**config.mk**
```make
export PLATFORM = ihp-sg13g2
export DESIGN_NAME = spike_network
export DESIGN_NICKNAME = d
export VERILOG_FILES = /design/src/rtl/spike_network.sv
export SDC_FILE = /design/constraint.sdc
export NUM_CORES = 1
export LEC_CHECK = 0
export ABC_AREA = 1
export BUFFER_PORTS_ARGS = -buffer_cell sg13g2_buf_2
export CORE_AREA = 25 25 343 346
export DETAILED_ROUTE_END_ITERATION = 10
export DIE_AREA = 0 0 368 371
export PLACE_DENSITY_LB_ADDON = 0.12
export SLEW_MARGIN = 25
export SYNTH_ARGS = -nofsm -noshare
export SYNTH_HDL_FRONTEND = slang
export SYNTH_SLANG_ARGS = --single-unit
export TNS_END_PERCENT = 30
```
**constraint.sdc**
```tcl
create_clock -name clk -period 2.2 [get_ports clk]
set_clock_uncertainty 0.2 [all_clocks]
set_input_delay 0.22 -clock clk [delete_from_list [all_inputs] [get_ports clk]]
set_output_delay 0.22 -clock clk [all_outputs]
set_load 0.005 [all_outputs]
```
**src/rtl/spike_network.sv**
```systemverilog
// rtl/spike_network.sv - round-robin spike arbiter: serial scan of the neuron spike vector,
// one winner broadcast per round with a networkDone pulse and firing statistics.
module spike_network #(
    parameter int NUM_NEURON      = 512,
    parameter int NEURON_ID_WIDTH = 9,
    parameter int TEN_DATA_WIDTH  = 2
) (
    input  logic                                      clk,
    input  logic                                      reset,
    input  logic                                      en,
    input  logic [NEURON_ID_WIDTH-1:0]                active_neuron,
    input  logic                                      req,
    input  logic [NUM_NEURON*TEN_DATA_WIDTH-1:0]      spike_vec,
    output logic [TEN_DATA_WIDTH+NEURON_ID_WIDTH-1:0] spike_bcast,
    output logic                                      networkDone,
    output logic                                      busy,
    output logic [NEURON_ID_WIDTH:0]                  fired_cnt,
    output logic [15:0]                               round_cnt
);
    localparam int SEL_W = $clog2(NUM_NEURON * TEN_DATA_WIDTH);

    typedef enum logic [1:0] {S_IDLE, S_SCAN, S_DONE, S_WAIT_LOW} state_t;

    state_t                                     state_q, state_d;
    logic [NEURON_ID_WIDTH-1:0]                 n_q, n_d;
    logic [NEURON_ID_WIDTH-1:0]                 idx_q, idx_d;
    logic [NEURON_ID_WIDTH-1:0]                 ptr_q, ptr_d;
    logic [NEURON_ID_WIDTH:0]                   scanned_q, scanned_d;
    logic [NEURON_ID_WIDTH:0]                   count_q, count_d;
    logic                                       found_q, found_d;
    logic [NEURON_ID_WIDTH-1:0]                 win_id_q, win_id_d;
    logic [TEN_DATA_WIDTH-1:0]                  win_code_q, win_code_d;
    logic [TEN_DATA_WIDTH+NEURON_ID_WIDTH-1:0]  bcast_q, bcast_d;
    logic [NEURON_ID_WIDTH:0]                   fired_q, fired_d;
    logic [15:0]                                round_q, round_d;

    logic [SEL_W-1:0]          sel;
    logic [TEN_DATA_WIDTH-1:0] code;
    logic                      code_valid;

    assign sel        = SEL_W'(idx_q) * SEL_W'(TEN_DATA_WIDTH);
    assign code       = spike_vec[sel +: TEN_DATA_WIDTH];
    // Code 3 is an invalid encoding and counts as no spike.
    assign code_valid = (code == TEN_DATA_WIDTH'(1)) || (code == TEN_DATA_WIDTH'(2));

    always_comb begin
        state_d    = state_q;
        n_d        = n_q;
        idx_d      = idx_q;
        ptr_d      = ptr_q;
        scanned_d  = scanned_q;
        count_d    = count_q;
        found_d    = found_q;
        win_id_d   = win_id_q;
        win_code_d = win_code_q;
        bcast_d    = bcast_q;
        fired_d    = fired_q;
        round_d    = round_q;
        case (state_q)
            S_IDLE: begin
                if (req) begin
                    n_d        = active_neuron;
                    idx_d      = (ptr_q < active_neuron) ? ptr_q : '0;
                    scanned_d  = '0;
                    count_d    = '0;
                    found_d    = 1'b0;
                    win_id_d   = '0;
                    win_code_d = '0;
                    if (active_neuron == '0) begin
                        state_d = S_DONE;
                        bcast_d = '0;
                        fired_d = '0;
                    end else begin
                        state_d = S_SCAN;
                    end
                end
            end
            S_SCAN: begin
                if (code_valid) begin
                    count_d = count_q + 1'b1;
                    if (!found_q) begin
                        found_d    = 1'b1;
                        win_id_d   = idx_q;
                        win_code_d = code;
                    end
                end
                idx_d     = (idx_q == n_q - 1'b1) ? '0 : idx_q + 1'b1;
                scanned_d = scanned_q + 1'b1;
                // Results are registered on the last scan edge so they are stable throughout DONE.
                if (scanned_q + 1'b1 == {1'b0, n_q}) begin
                    state_d = S_DONE;
                    bcast_d = found_d ? {win_code_d, win_id_d} : '0;
                    fired_d = count_d;
                end
            end
            S_DONE: begin
                if (found_q) begin
                    ptr_d = ({1'b0, win_id_q} + 1'b1 == {1'b0, n_q}) ? '0 : win_id_q + 1'b1;
                end
                round_d = round_q + 16'd1;
                state_d = S_WAIT_LOW;
            end
            S_WAIT_LOW: begin
                if (!req) begin
                    state_d = S_IDLE;
                end
            end
            default: state_d = S_IDLE;
        endcase
    end

    always_ff @(posedge clk or posedge reset) begin
        if (reset) begin
            state_q    <= S_IDLE;
            n_q        <= '0;
            idx_q      <= '0;
            ptr_q      <= '0;
            scanned_q  <= '0;
            count_q    <= '0;
            found_q    <= 1'b0;
            win_id_q   <= '0;
            win_code_q <= '0;
            bcast_q    <= '0;
            fired_q    <= '0;
            round_q    <= '0;
        end else if (en) begin
            state_q    <= state_d;
            n_q        <= n_d;
            idx_q      <= idx_d;
            ptr_q      <= ptr_d;
            scanned_q  <= scanned_d;
            count_q    <= count_d;
            found_q    <= found_d;
            win_id_q   <= win_id_d;
            win_code_q <= win_code_d;
            bcast_q    <= bcast_d;
            fired_q    <= fired_d;
            round_q    <= round_d;
        end
    end

    assign spike_bcast = bcast_q;
    assign fired_cnt   = fired_q;
    assign round_cnt   = round_q;
    assign networkDone = (state_q == S_DONE) && en;
    assign busy        = (state_q != S_IDLE);
endmodule

```
==> results of run 1 <==
sequential cells by signal, summed over array words and instances, names as in the netlist:
register     count
round_cnt       16
win_id_q         9
scanned_q       10
count_q         10
state_q          2
ptr_q            9
win_code_q       2
n_q              9
fired_cnt       10
idx_q            9
found_q          1
spike_bcast     11
cell usage after synthesis (all sizes together):
cell type,count,area [um2]
xor2,8,116
nand4,4,43.5
or4,1,14.5
nand3b,11,140
buf,250,3340
xnor2,52,755
nor2b,27,245
nor2,147,1080
and2,4,36.3
dfrbpq,98,4800
nand2,475,3510
a221oi,1,14.5
inv,199,1110
a21o,2,25.4
and3,1,12.7
a22oi,21,228
o21ai,89,807
a21oi,362,3280
nand2b,370,3360
nand3,665,6030
nor4,4,43.5
nor3,18,178
mux2,1,18.1
per-stage QoR:
stage          util (%)  TNS, ns
6_report           43.8   -22.47
5_1_grt            43.8   -32.17
4_1_cts            43.6   -23.63
3_5_place_dp       42.2   -34.20
3_3_place_gp       42.2   -29.29
2_1_floorplan         -    -1.24
report_power, final:
group	internal, W	switching [W]
combinational	0.00837	0.0103
sequential	0.00343	0.000416
clock	0.00113	0.000567
total	0.0129	0.0113
logic make-up (layout without fill, tap and decap cells):
logic type / count (synthesis) / in the layout / synth area share [%]
buffers and inverters: 449 / 1890 / 15.2
AO/OA/AOI/OAI: 475 / 475 / 14.9
multiplexers: 1 / 1 / 0.0621
AND/OR/NAND/NOR: 1727 / 1727 / 50.3
flip-flops: 98 / 98 / 16.4
other: 0 / 2 / 0
XOR/XNOR: 60 / 60 / 2.98
cell usage in the layout, fill, tap and decap left out, drive strengths merged:
| cell type | synthesis | final |
|---|---|---|
| buf | 250 | 1675 |
| nand3 | 665 | 665 |
| nand2 | 475 | 475 |
| nand2b | 370 | 370 |
| a21oi | 362 | 362 |
| inv | 199 | 213 |
| nor2 | 147 | 147 |
| dfrbpq | 98 | 98 |
| o21ai | 89 | 89 |
| xnor2 | 52 | 52 |
| nor2b | 27 | 27 |
| a22oi | 21 | 21 |
| nor3 | 18 | 18 |
| nand3b | 11 | 11 |
| xor2 | 8 | 8 |
| nand4 | 4 | 4 |
| nor4 | 4 | 4 |
| and2 | 4 | 4 |
| antennanp | 0 | 2 |
| a21o | 2 | 2 |
| dlygate4sd3 | 0 | 2 |
| or4 | 1 | 1 |
| a221oi | 1 | 1 |
| and3 | 1 | 1 |
| mux2 | 1 | 1 |
path summary, 6_finish.rpt:
| path | startpoint | cells past startpoint | end | slack [ns] |
|---|---|---|---|---|
| max in group asynchronous | reset | 4 | idx_q[0] | 1.15 |
| worst min register to register | round_cnt[15] | 1 | round_cnt[15] | 0.08 |
| worst max-delay path | idx_q[0] | 26 | count_q[7] | -0.67 |
| worst min-delay path | active_neuron[4] | 3 | n_q[4] | 0.04 |
| min in group asynchronous | reset | 2 | round_cnt[11] | 0.07 |
| worst max register to register | idx_q[0] | 26 | count_q[7] | -0.67 |
routing by layer:
layer	vias to the layer above	part of all wire, %
Metal5	-	0.72
Metal4	51	5.5
Metal3	936	48
Metal2	12000	46
Metal1	12200	-
worst max-delay path, stage by stage, from the launching register on:
cell	delay, ns
dfrbpq_2	0.27
nor2_2	0.09
buf_8	0.10
buf_16	0.08
buf_16	0.07
buf_4	0.07
a21oi_1	0.07
nand3_1	0.12
nand3_1	0.08
nand3_1	0.13
nand3_1	0.12
nand3_1	0.14
buf_1	0.10
nand3_1	0.04
nand3_1	0.09
nand2_2	0.07
nand2_2	0.06
nand2_2	0.05
nand4_1	0.15
nor3_2	0.13
buf_1	0.10
inv_2	0.04
nor2_2	0.07
nand2_2	0.06
nand2b_1	0.04
nand3_1	0.11
a21oi_1	0.08
area by class of cell:
cell class	count	area, um2
Multi-Input combinational cell	2263	20100
Sequential cell	98	4810
Clock inverter	14	76.2
Antenna cell	2	10.9
Clock buffer	17	771
Timing Repair Buffer	1660	17300
Inverter	199	1120
Fill cell	6923	56600
timing repair:
action | in CTS | in global routing
setup endpoints to repair | 43 | 56
resized for setup | 63 | 33
hold endpoints to repair | 2 | 0
pin swaps | 71 | 33
hold buffers | 2 | 0
setup buffers | 25 | 12
==> results by group, run 1 <==
Outcome
  – Status: finished, violations left
  – Failing checks: fanout limit, setup timing

STA
  – Max-fanout violation count: 1
  – Worst-Margin Slew: about 0.38 ns
  – Post-route setup slack: -0.673 ns
  – Final period util: 131%
  – Fin Hold WS: ~0.042 ns
  – Final Max Slew Viols: 0
  – RSZ-0062 raised after global routing: true
  – Slew headroom: between 80% and 90%
  – Final Setup Violations: 43
  – Tmin final: approximately 2.9 ns
  – Hold Fails Final Rpt: 0
  – FMAX: 348 MHz

Setup path
  – Critical Path AT: approximately 2.8 ns
  – Crit start category: register
  – Setup crit end kind: register
  – Max FO, Critical Path: 7
  – Kind of critical path: register to register
  – CP required: 2.10 ns

Place
  – DP Worst Slack: -0.940 ns
  – Dpl hpwl: 156 mm
  – Post-placement cell area: around 0.043 mm2
  – # placed instances: ~4,200
  – Routability cong.: 0.718
  – Port buffer count: roughly 1,100

Floorplanning
  – Die H: approximately 370 um
  – Initial Util: 29.0%
  – Num tapcells: 0
  – Core Rows: 84
  – Die area: 0.137 mm2
  – Die width: approximately 370 um
  – Core area: just over 0.1 mm2
  – I/O pin count: about 1,100

CTS
  – CTS sink count: 98
  – Root buffer cell: buf_16
  – CTS tree: done
  – Number of CTS-inserted buffers: 17
  – H-tree depth: 4
  – Clock Latency Late Sink: about 0.22 ns
  – Clock Pin Slew Worst Setup and Hold Paths: roughly 0.030 ns
  – Buffer depth of the longest clock path: 2

Cells and area
  – Area grow syn2layout: 51.2%
  – Non-Filler Instances: roughly 4,300
  – Final instance area: between 0.04 and 0.05 mm2
  – Share of layout cells above drive strength 1: around a third
  – Final nets: between 5,000 and 6,000

Min path
  – Hold WC Path Type: primary input to register

Yosys
  – Synth Register Bits: 98
  – Yosys cell types: 34
  – Mapped Area: 0.0292 mm2
  – Mapped Cells: 2,810
  – Net Count, Synth: 3,847
  – Yosys warnings: 1
  – Sequential share of the synthesized area: about 16%
  – Post-Syn Area per Cell: 10.4 um2

Global routing
  – First-pass GRT wire length: 230 mm
  – Number of antenna violations at the first check in global routing: 1
  – Vias in the first global route: roughly 25,000
  – Metal4 Use GR: under 10%
  – GRT overflow: 0
  – Busiest grt layer: Metal2
  – Largest net degree at the start of global routing: 17
  – Metal3 Usage GRT: a little over a quarter
  – Tot GR Track Use: roughly 16%
  – Grt Metal2 use: 35.2%

Route
  – Metal4 wire len: ~9.6 mm
  – Vias per cell: between 5 and 6
  – # DRC: 0
  – Wire length per cell: between 40 and 50 um
  – WL Metal3: 83.4 mm
  – Routed wire length: about 170 mm
  – 1st-iter DRT viols: roughly 2,100
  – Iteration count of the initial detailed-routing pass: 5
  – Wl on Metal2: between 70 and 80 mm
  – Routed Antenna Nets: 0
  – Vias: approximately 25,000

Power
  – Pwr Density: ~550 mW/mm2
  – Power Total: between 0.02 and 0.025 W
  – Static Leak: ~3800 nW
  – Max VDD drop: 41.6 mV

Job
  – Max-Cap Viols: 0
Power figures use the tool's default switching activity.
==> run 2, diff against run 1 <==
- CELL_PAD_IN_SITES_DETAIL_PLACEMENT: not set -> 1
- CELL_PAD_IN_SITES_GLOBAL_PLACEMENT: not set -> 2
- CORE_AREA: 25 25 343 346 -> not set
- CORE_MARGIN: not set -> 25
- CORE_UTILIZATION: not set -> 22
- DIE_AREA: 0 0 368 371 -> not set
- SETUP_SLACK_MARGIN: not set -> 0.05
==> results by group, run 2 (synthesis gave the netlist of run 1 again) <==
Global routing
  – First-pass GRT wire length: 254 mm (was 230 mm)
  – Metal3 Usage GRT: 24.0% (was 27.3%)
  – Grt Metal2 use: 31.6% (was 35.2%)
  – Vias in the first global route: 27,000 (was 25,200)
  – Tot GR Track Use: 13.9% (was 15.8%)
  – GRT overflow: 0 (unchanged)
  – Number of antenna violations at the first check in global routing: 1 (unchanged)
  – Metal4 Use GR: 0.682% (was 1.11%)
  – Largest net degree at the start of global routing: 17 (unchanged)
  – Busiest grt layer: Metal2 (unchanged)

Floorplanning
  – I/O pin count: 1,076 (unchanged)
  – Core Rows: 95 (was 84)
  – Core area: 0.131 mm2 (was 0.101 mm2)
  – Initial Util: 22.3% (was 29.0%)
  – Die area: 0.172 mm2 (was 0.137 mm2)
  – Die H: 414 um (was 371 um)
  – Die width: 414 um (was 368 um)
  – Num tapcells: 0 (unchanged)

STA
  – Final period util: 134% (was 131%)
  – Max-fanout violation count: 1 (unchanged)
  – Final Setup Violations: 43 (unchanged)
  – RSZ-0062 raised after global routing: true (unchanged)
  – Post-route setup slack: -0.757 ns (was -0.673 ns)
  – FMAX: 338 MHz (was 348 MHz)
  – Worst-Margin Slew: 0.384 ns (about the same)
  – Final Max Slew Viols: 0 (unchanged)
  – Tmin final: 2.96 ns (was 2.87 ns)
  – Slew headroom: 84.7% (about the same)
  – Hold Fails Final Rpt: 0 (unchanged)

Cells and area
  – Non-Filler Instances: 4,295 (was 4,253)
  – Most frequent cells in the layout: buf_2, nand3_1, nand2_1 (unchanged)
  – Area grow syn2layout: 55.4% (was 51.2%)
  – Commonest non-fill, non-tap cell in the layout: buf_2 (unchanged)
  – Final nets: 5,319 (was 5,276)
  – Share of layout cells above drive strength 1: 35.9% (was 33.8%)
  – Fill cell count: 10,400 (was 6,923)
  – Final Util: 34.7% (was 43.8%)
  – Seq. cell area: 0.00481 mm2 (unchanged)
  – Area of the multi-input gates: 0.0202 mm2 (was 0.0201 mm2)
  – Max reg flops: 16 (unchanged)

Power
  – Sequential Power Share: 14.9% (was 15.9%)
  – Int Power: 0.0137 W (was 0.0129 W)
  – Sw Ratio: 46.7% (was 46.6%)
  – Max VDD drop: 12.6 mV (was 41.6 mV)
  – Static Leak: 5230 nW (was 3760 nW)
  – Pwr Density: 569 mW/mm2 (was 549 mW/mm2)
  – NetSw: 0.0120 W (was 0.0113 W)
  – Combinational share of power: 78.4% (was 77.1%)
  – Clock Power Share: 6.7% (was 7.0%)

Setup path
  – CP required: 2.10 ns (about the same)
  – Max FO, Critical Path: 8 (was 7)
  – Kind of critical path: register to register (unchanged)
  – Setup crit end kind: register (unchanged)
  – Crit start category: register (unchanged)
  – Critical Path AT: 2.86 ns (was 2.77 ns)
  – Slack of the worst reg-to-reg path: -0.76 ns (was -0.67 ns)

CTS
  – Clock Pin Slew Worst Setup and Hold Paths: 0.03 ns (about the same)
  – CTS tree: done (unchanged)
  – Clock Latency Late Sink: 0.23 ns (was 0.22 ns)
  – Number of CTS-inserted buffers: 17 (unchanged)
  – Buffer depth of the longest clock path: 2 (unchanged)
  – Root buffer cell: buf_16 (unchanged)
  – H-tree depth: 4 (unchanged)
  – CTS sink count: 98 (unchanged)

Outcome
  – Failing checks: fanout limit, setup timing (unchanged)
  – Status: finished, violations left (unchanged)

Route
  – Routed wire length: 192 mm (was 174 mm)
  – Vias: 25,200 (about the same)
  – 1st-iter DRT viols: 1,556 (was 2,102)
  – Routed Antenna Nets: 0 (unchanged)
  – # DRC: 0 (unchanged)
  – Wire length per cell: 44.7 um (was 40.9 um)
  – Vias per cell: 5.87 (was 5.93)
  – Iteration count of the initial detailed-routing pass: 5 (unchanged)

Place
  – Dpl hpwl: 173 mm (was 156 mm)
  – DP Worst Slack: -0.963 ns (was -0.940 ns)
  – Port buffer count: 1,075 (unchanged)
  – Routability cong.: 0.654 (was 0.718)
  – # placed instances: 4,213 (was 4,203)

Job
  – Max-Cap Viols: 0 (unchanged)

Min path
  – Hold WC Path Type: primary input to register (unchanged)
-- run 2: worst paths after layout --
| check | start | to | depth (start not counted) |
|---|---|---|---|
| setup / recovery | idx_q[0] | count_q[8] | 25 |
| setup reg to reg | idx_q[0] | count_q[8] | 25 |
| hold reg to reg | round_cnt[15] | round_cnt[15] | 1 |
| hold / removal | active_neuron[6] | n_q[6] | 3 |
| max in group asynchronous | reset | round_cnt[1] | 4 |
| min in group asynchronous | reset | round_cnt[15] | 2 |
-- run 2: worst max-delay path, stage by stage (launching register included) --
cell	delay [ns]
dfrbpq_2	0.24
buf_8	0.11
buf_4	0.10
buf_2	0.12
buf_4	0.14
buf_2	0.12
nand2b_1	0.06
nand3_1	0.05
nand3_1	0.08
nand3_1	0.07
nand3_1	0.15
nand3_1	0.08
nand3_1	0.08
nand3_1	0.07
nand3_1	0.11
nand2_2	0.07
nand2_2	0.05
nand2_2	0.06
nand4_1	0.15
nor3_2	0.12
nand4_1	0.18
buf_1	0.12
nand2b_2	0.12
buf_1	0.08
nand2_2	0.04
a21oi_2	0.05
-- run 2: area by class of cell --
class                      count  share of cell area [%]
inverter                     199                    2.48
clock buffer                  17                    1.70
antenna                        1                  0.0120
timing repair buffer        1703                    40.5
sequential                    98                    10.6
multi-input combinational   2263                    44.5
clock inverter                14                   0.168
-- run 2: what timing repair did --
action / in CTS / in global routing
pin swaps: 68 / 64
hold buffers: 1 / 0
setup buffers: 38 / 15
setup endpoints to repair: 45 / 61
hold endpoints to repair: 1 / 0
resized for setup: 97 / 59
-- run 2: power groups by stage --
stage,clock (W),sequential [W],combinational [W]
global route,0.00182,0.00392,0.0221
detailed placement,0,0.00386,0.0189
global placement,0,0.00384,0.0187
finish,0.00172,0.00384,0.0202
floorplan,0,0.00363,0.0103
CTS,0.00176,0.00386,0.0198
-- run 2: layer usage --
metal   wire length, um  up-vias
Metal5              571        -
Metal2            93100    12300
Metal4             6640       22
Metal3            91600      586
Metal1                -    12300
-- run 2: through the flow --
step           hold WS [ns]  instance area [um2]  total power (W)  setup TNS, ns
4_1_cts             0.00130                44800           0.0254         -25.99
5_1_grt             0.00342                45400           0.0279         -37.72
6_report             0.0238                45400           0.0258         -25.19
2_1_floorplan        0.0678                29200           0.0140          -1.24
3_3_place_gp         0.0716                43000           0.0225         -30.87
3_5_place_dp         0.0792                43000           0.0228         -36.59
==> run 3, diff against run 2 <==
- SETUP_SLACK_MARGIN: 0.05 -> 0.15
==> results by group, run 3 (synthesis gave the netlist of run 1 again) <==
STA
  – RSZ-0062 raised after global routing: true (unchanged)
  – Tmin final: 2.95 ns (was 2.96 ns)
  – Final period util: 134% (about the same)
  – Max-fanout violation count: 1 (unchanged)
  – Fin Hold WS: 0.0244 ns (was 0.0238 ns)
  – Final Setup Violations: 43 (unchanged)
  – FMAX: 339 MHz (was 338 MHz)
  – Slew headroom: 84.6% (was 84.7%)
  – Post-Route Setup TNS: -25.53 ns (was -25.19 ns)
  – Worst-Margin Slew: 0.385 ns (was 0.384 ns)
  – Hold Fails Final Rpt: 0 (unchanged)
  – Post-route setup slack: -0.750 ns (was -0.757 ns)
  – Final Max Slew Viols: 0 (unchanged)

CTS
  – CTS sink count: 98 (unchanged)
  – Buffer depth of the longest clock path: 2 (unchanged)
  – H-tree depth: 4 (unchanged)
  – Number of CTS-inserted buffers: 17 (unchanged)
  – Clock Latency Late Sink: 0.22 ns (was 0.23 ns)
  – CTS tree: done (unchanged)
  – Clock Pin Slew Worst Setup and Hold Paths: 0.03 ns (about the same)
  – Root buffer cell: buf_16 (unchanged)

Setup path
  – R2R cell count: 27 (was 25)
  – Setup crit end kind: register (unchanged)
  – Max FO, Critical Path: 8 (unchanged)
  – Critical Path AT: 2.85 ns (was 2.86 ns)
  – Most frequent CP cell: nand2_2 (was nand3_1)
  – Delay-heaviest family, CP: simple AND/OR/NAND/NOR gates (unchanged)
  – CP bufs+invs: 7 (unchanged)
  – Crit start category: register (unchanged)
  – CP required: 2.10 ns (about the same)
  – Critical path depth in cells: 27 (was 25)
  – Crit-path max cell delay: 0.24 ns (about the same)
  – Kind of critical path: register to register (unchanged)
  – Slowest cell on crit path: dfrbpq_2 (unchanged)

Min path
  – Hold Path Depth: 3 (unchanged)
  – Hold WC Path Type: primary input to register (unchanged)

Cells and area
  – Share of layout cells above drive strength 1: 35.5% (was 35.9%)
  – Most frequent cells in the layout: buf_2, nand3_1, nand2_1 (unchanged)
  – Area grow syn2layout: 52.6% (was 55.4%)
  – Max reg flops: 16 (unchanged)
  – Final nets: 5,295 (was 5,319)
  – Commonest non-fill, non-tap cell in the layout: buf_2 (unchanged)

Outcome
  – Failing checks: fanout limit, setup timing (unchanged)
  – Status: finished, violations left (unchanged)

Route
  – Wire length per cell: 44.9 um (was 44.7 um)
  – Vias: 25,100 (was 25,200)
  – Iteration count of the initial detailed-routing pass: 5 (unchanged)
  – # DRC: 0 (unchanged)
  – Vias per cell: 5.88 (was 5.87)
  – 1st-iter DRT viols: 1,508 (was 1,556)
  – Routed Antenna Nets: 0 (unchanged)
  – Routed wire length: 192 mm (about the same)

Place
  – Dpl hpwl: 173 mm (unchanged)
  – Port buffer count: 1,075 (unchanged)
  – DP Worst Slack: -0.963 ns (unchanged)
  – Routability cong.: 0.654 (unchanged)

Global routing
  – Busiest grt layer: Metal2 (unchanged)
  – Metal4 Use GR: 0.653% (was 0.682%)
  – Metal3 Usage GRT: 24.0% (about the same)
  – First-pass GRT wire length: 253 mm (was 254 mm)
  – Tot GR Track Use: 13.9% (about the same)
  – Vias in the first global route: 26,900 (was 27,000)
  – Largest net degree at the start of global routing: 17 (unchanged)
  – GRT overflow: 0 (unchanged)
  – Grt Metal2 use: 31.5% (was 31.6%)
  – Number of antenna violations at the first check in global routing: 2 (was 1)

Floorplanning
  – Die area: 0.172 mm2 (unchanged)
  – Num tapcells: 0 (unchanged)
  – Core Rows: 95 (unchanged)
  – Core area: 0.131 mm2 (unchanged)
  – Initial Util: 22.3% (unchanged)
  – Die H: 414 um (unchanged)
  – I/O pin count: 1,076 (unchanged)
  – Die width: 414 um (unchanged)

Power
  – Pwr Density: 564 mW/mm2 (was 569 mW/mm2)
  – Power Total: 0.0251 W (was 0.0258 W)
  – Static Leak: 5250 nW (was 5230 nW)
  – Max VDD drop: 12.5 mV (was 12.6 mV)

Job
  – Max-Cap Viols: 0 (unchanged)
-- run 3: changes by cell type in the layout (fill, tap and decap cells not counted), sizes merged --
cell	delta
buf	-24
-- run 3: stage by stage --
step | area, um2 | std cells | utilization, %
final | 44600 | 4271 | 34.1
after floorplan | 29200 | 2810 | -
after global routing | 44600 | 4271 | 34.1
after CTS | 44300 | 4264 | 33.9
after global placement | 43000 | 4209 | 32.9
after detailed placement | 43000 | 4213 | 32.9
-- run 3: final timing paths --
path	startpoint	to	slack [ns]
max	idx_q[0]	count_q[8]	-0.75
min	active_neuron[6]	n_q[6]	0.02
max reg2reg	idx_q[0]	count_q[8]	-0.75
min reg2reg	round_cnt[15]	round_cnt[15]	0.08
max in group asynchronous	reset	round_cnt[1]	1.21
min in group asynchronous	reset	round_cnt[15]	0.03
-- run 3: worst min-delay path: stages --
cell     delay, ns
buf_2         0.07
inv_1         0.05
o21ai_1       0.06
-- run 3: area by class of cell --
type,count,area (um2)
clock inverters,14,76.2
repair buffers,1679,17600
flip-flops and latches,98,4810
diodes,1,5.44
clock buffers,17,771
multi-input cells,2263,20100
inverters,199,1130
fillers,10400,86100
-- run 3: repair_timing --
action | CTS | global route
endpoints found under the hold margin | 1 | 0
pin swaps | 42 | 28
setup buffers | 19 | 6
endpoints found under the setup margin | 50 | 66
hold buffers | 1 | 0
resized for setup | 58 | 36
-- run 3: power by group --
part / internal [W] / switching, W / total [W]
logic: 0.00864 / 0.0109 / 0.0196
clock network: 0.00113 / 0.000588 / 0.00173
registers: 0.00343 / 0.000416 / 0.00385
-- run 3: layer usage --
metal,wire [um],vias to the layer above
Metal5,384,-
Metal4,5680,16
Metal3,91700,537
Metal2,93800,12300
Metal1,-,12300
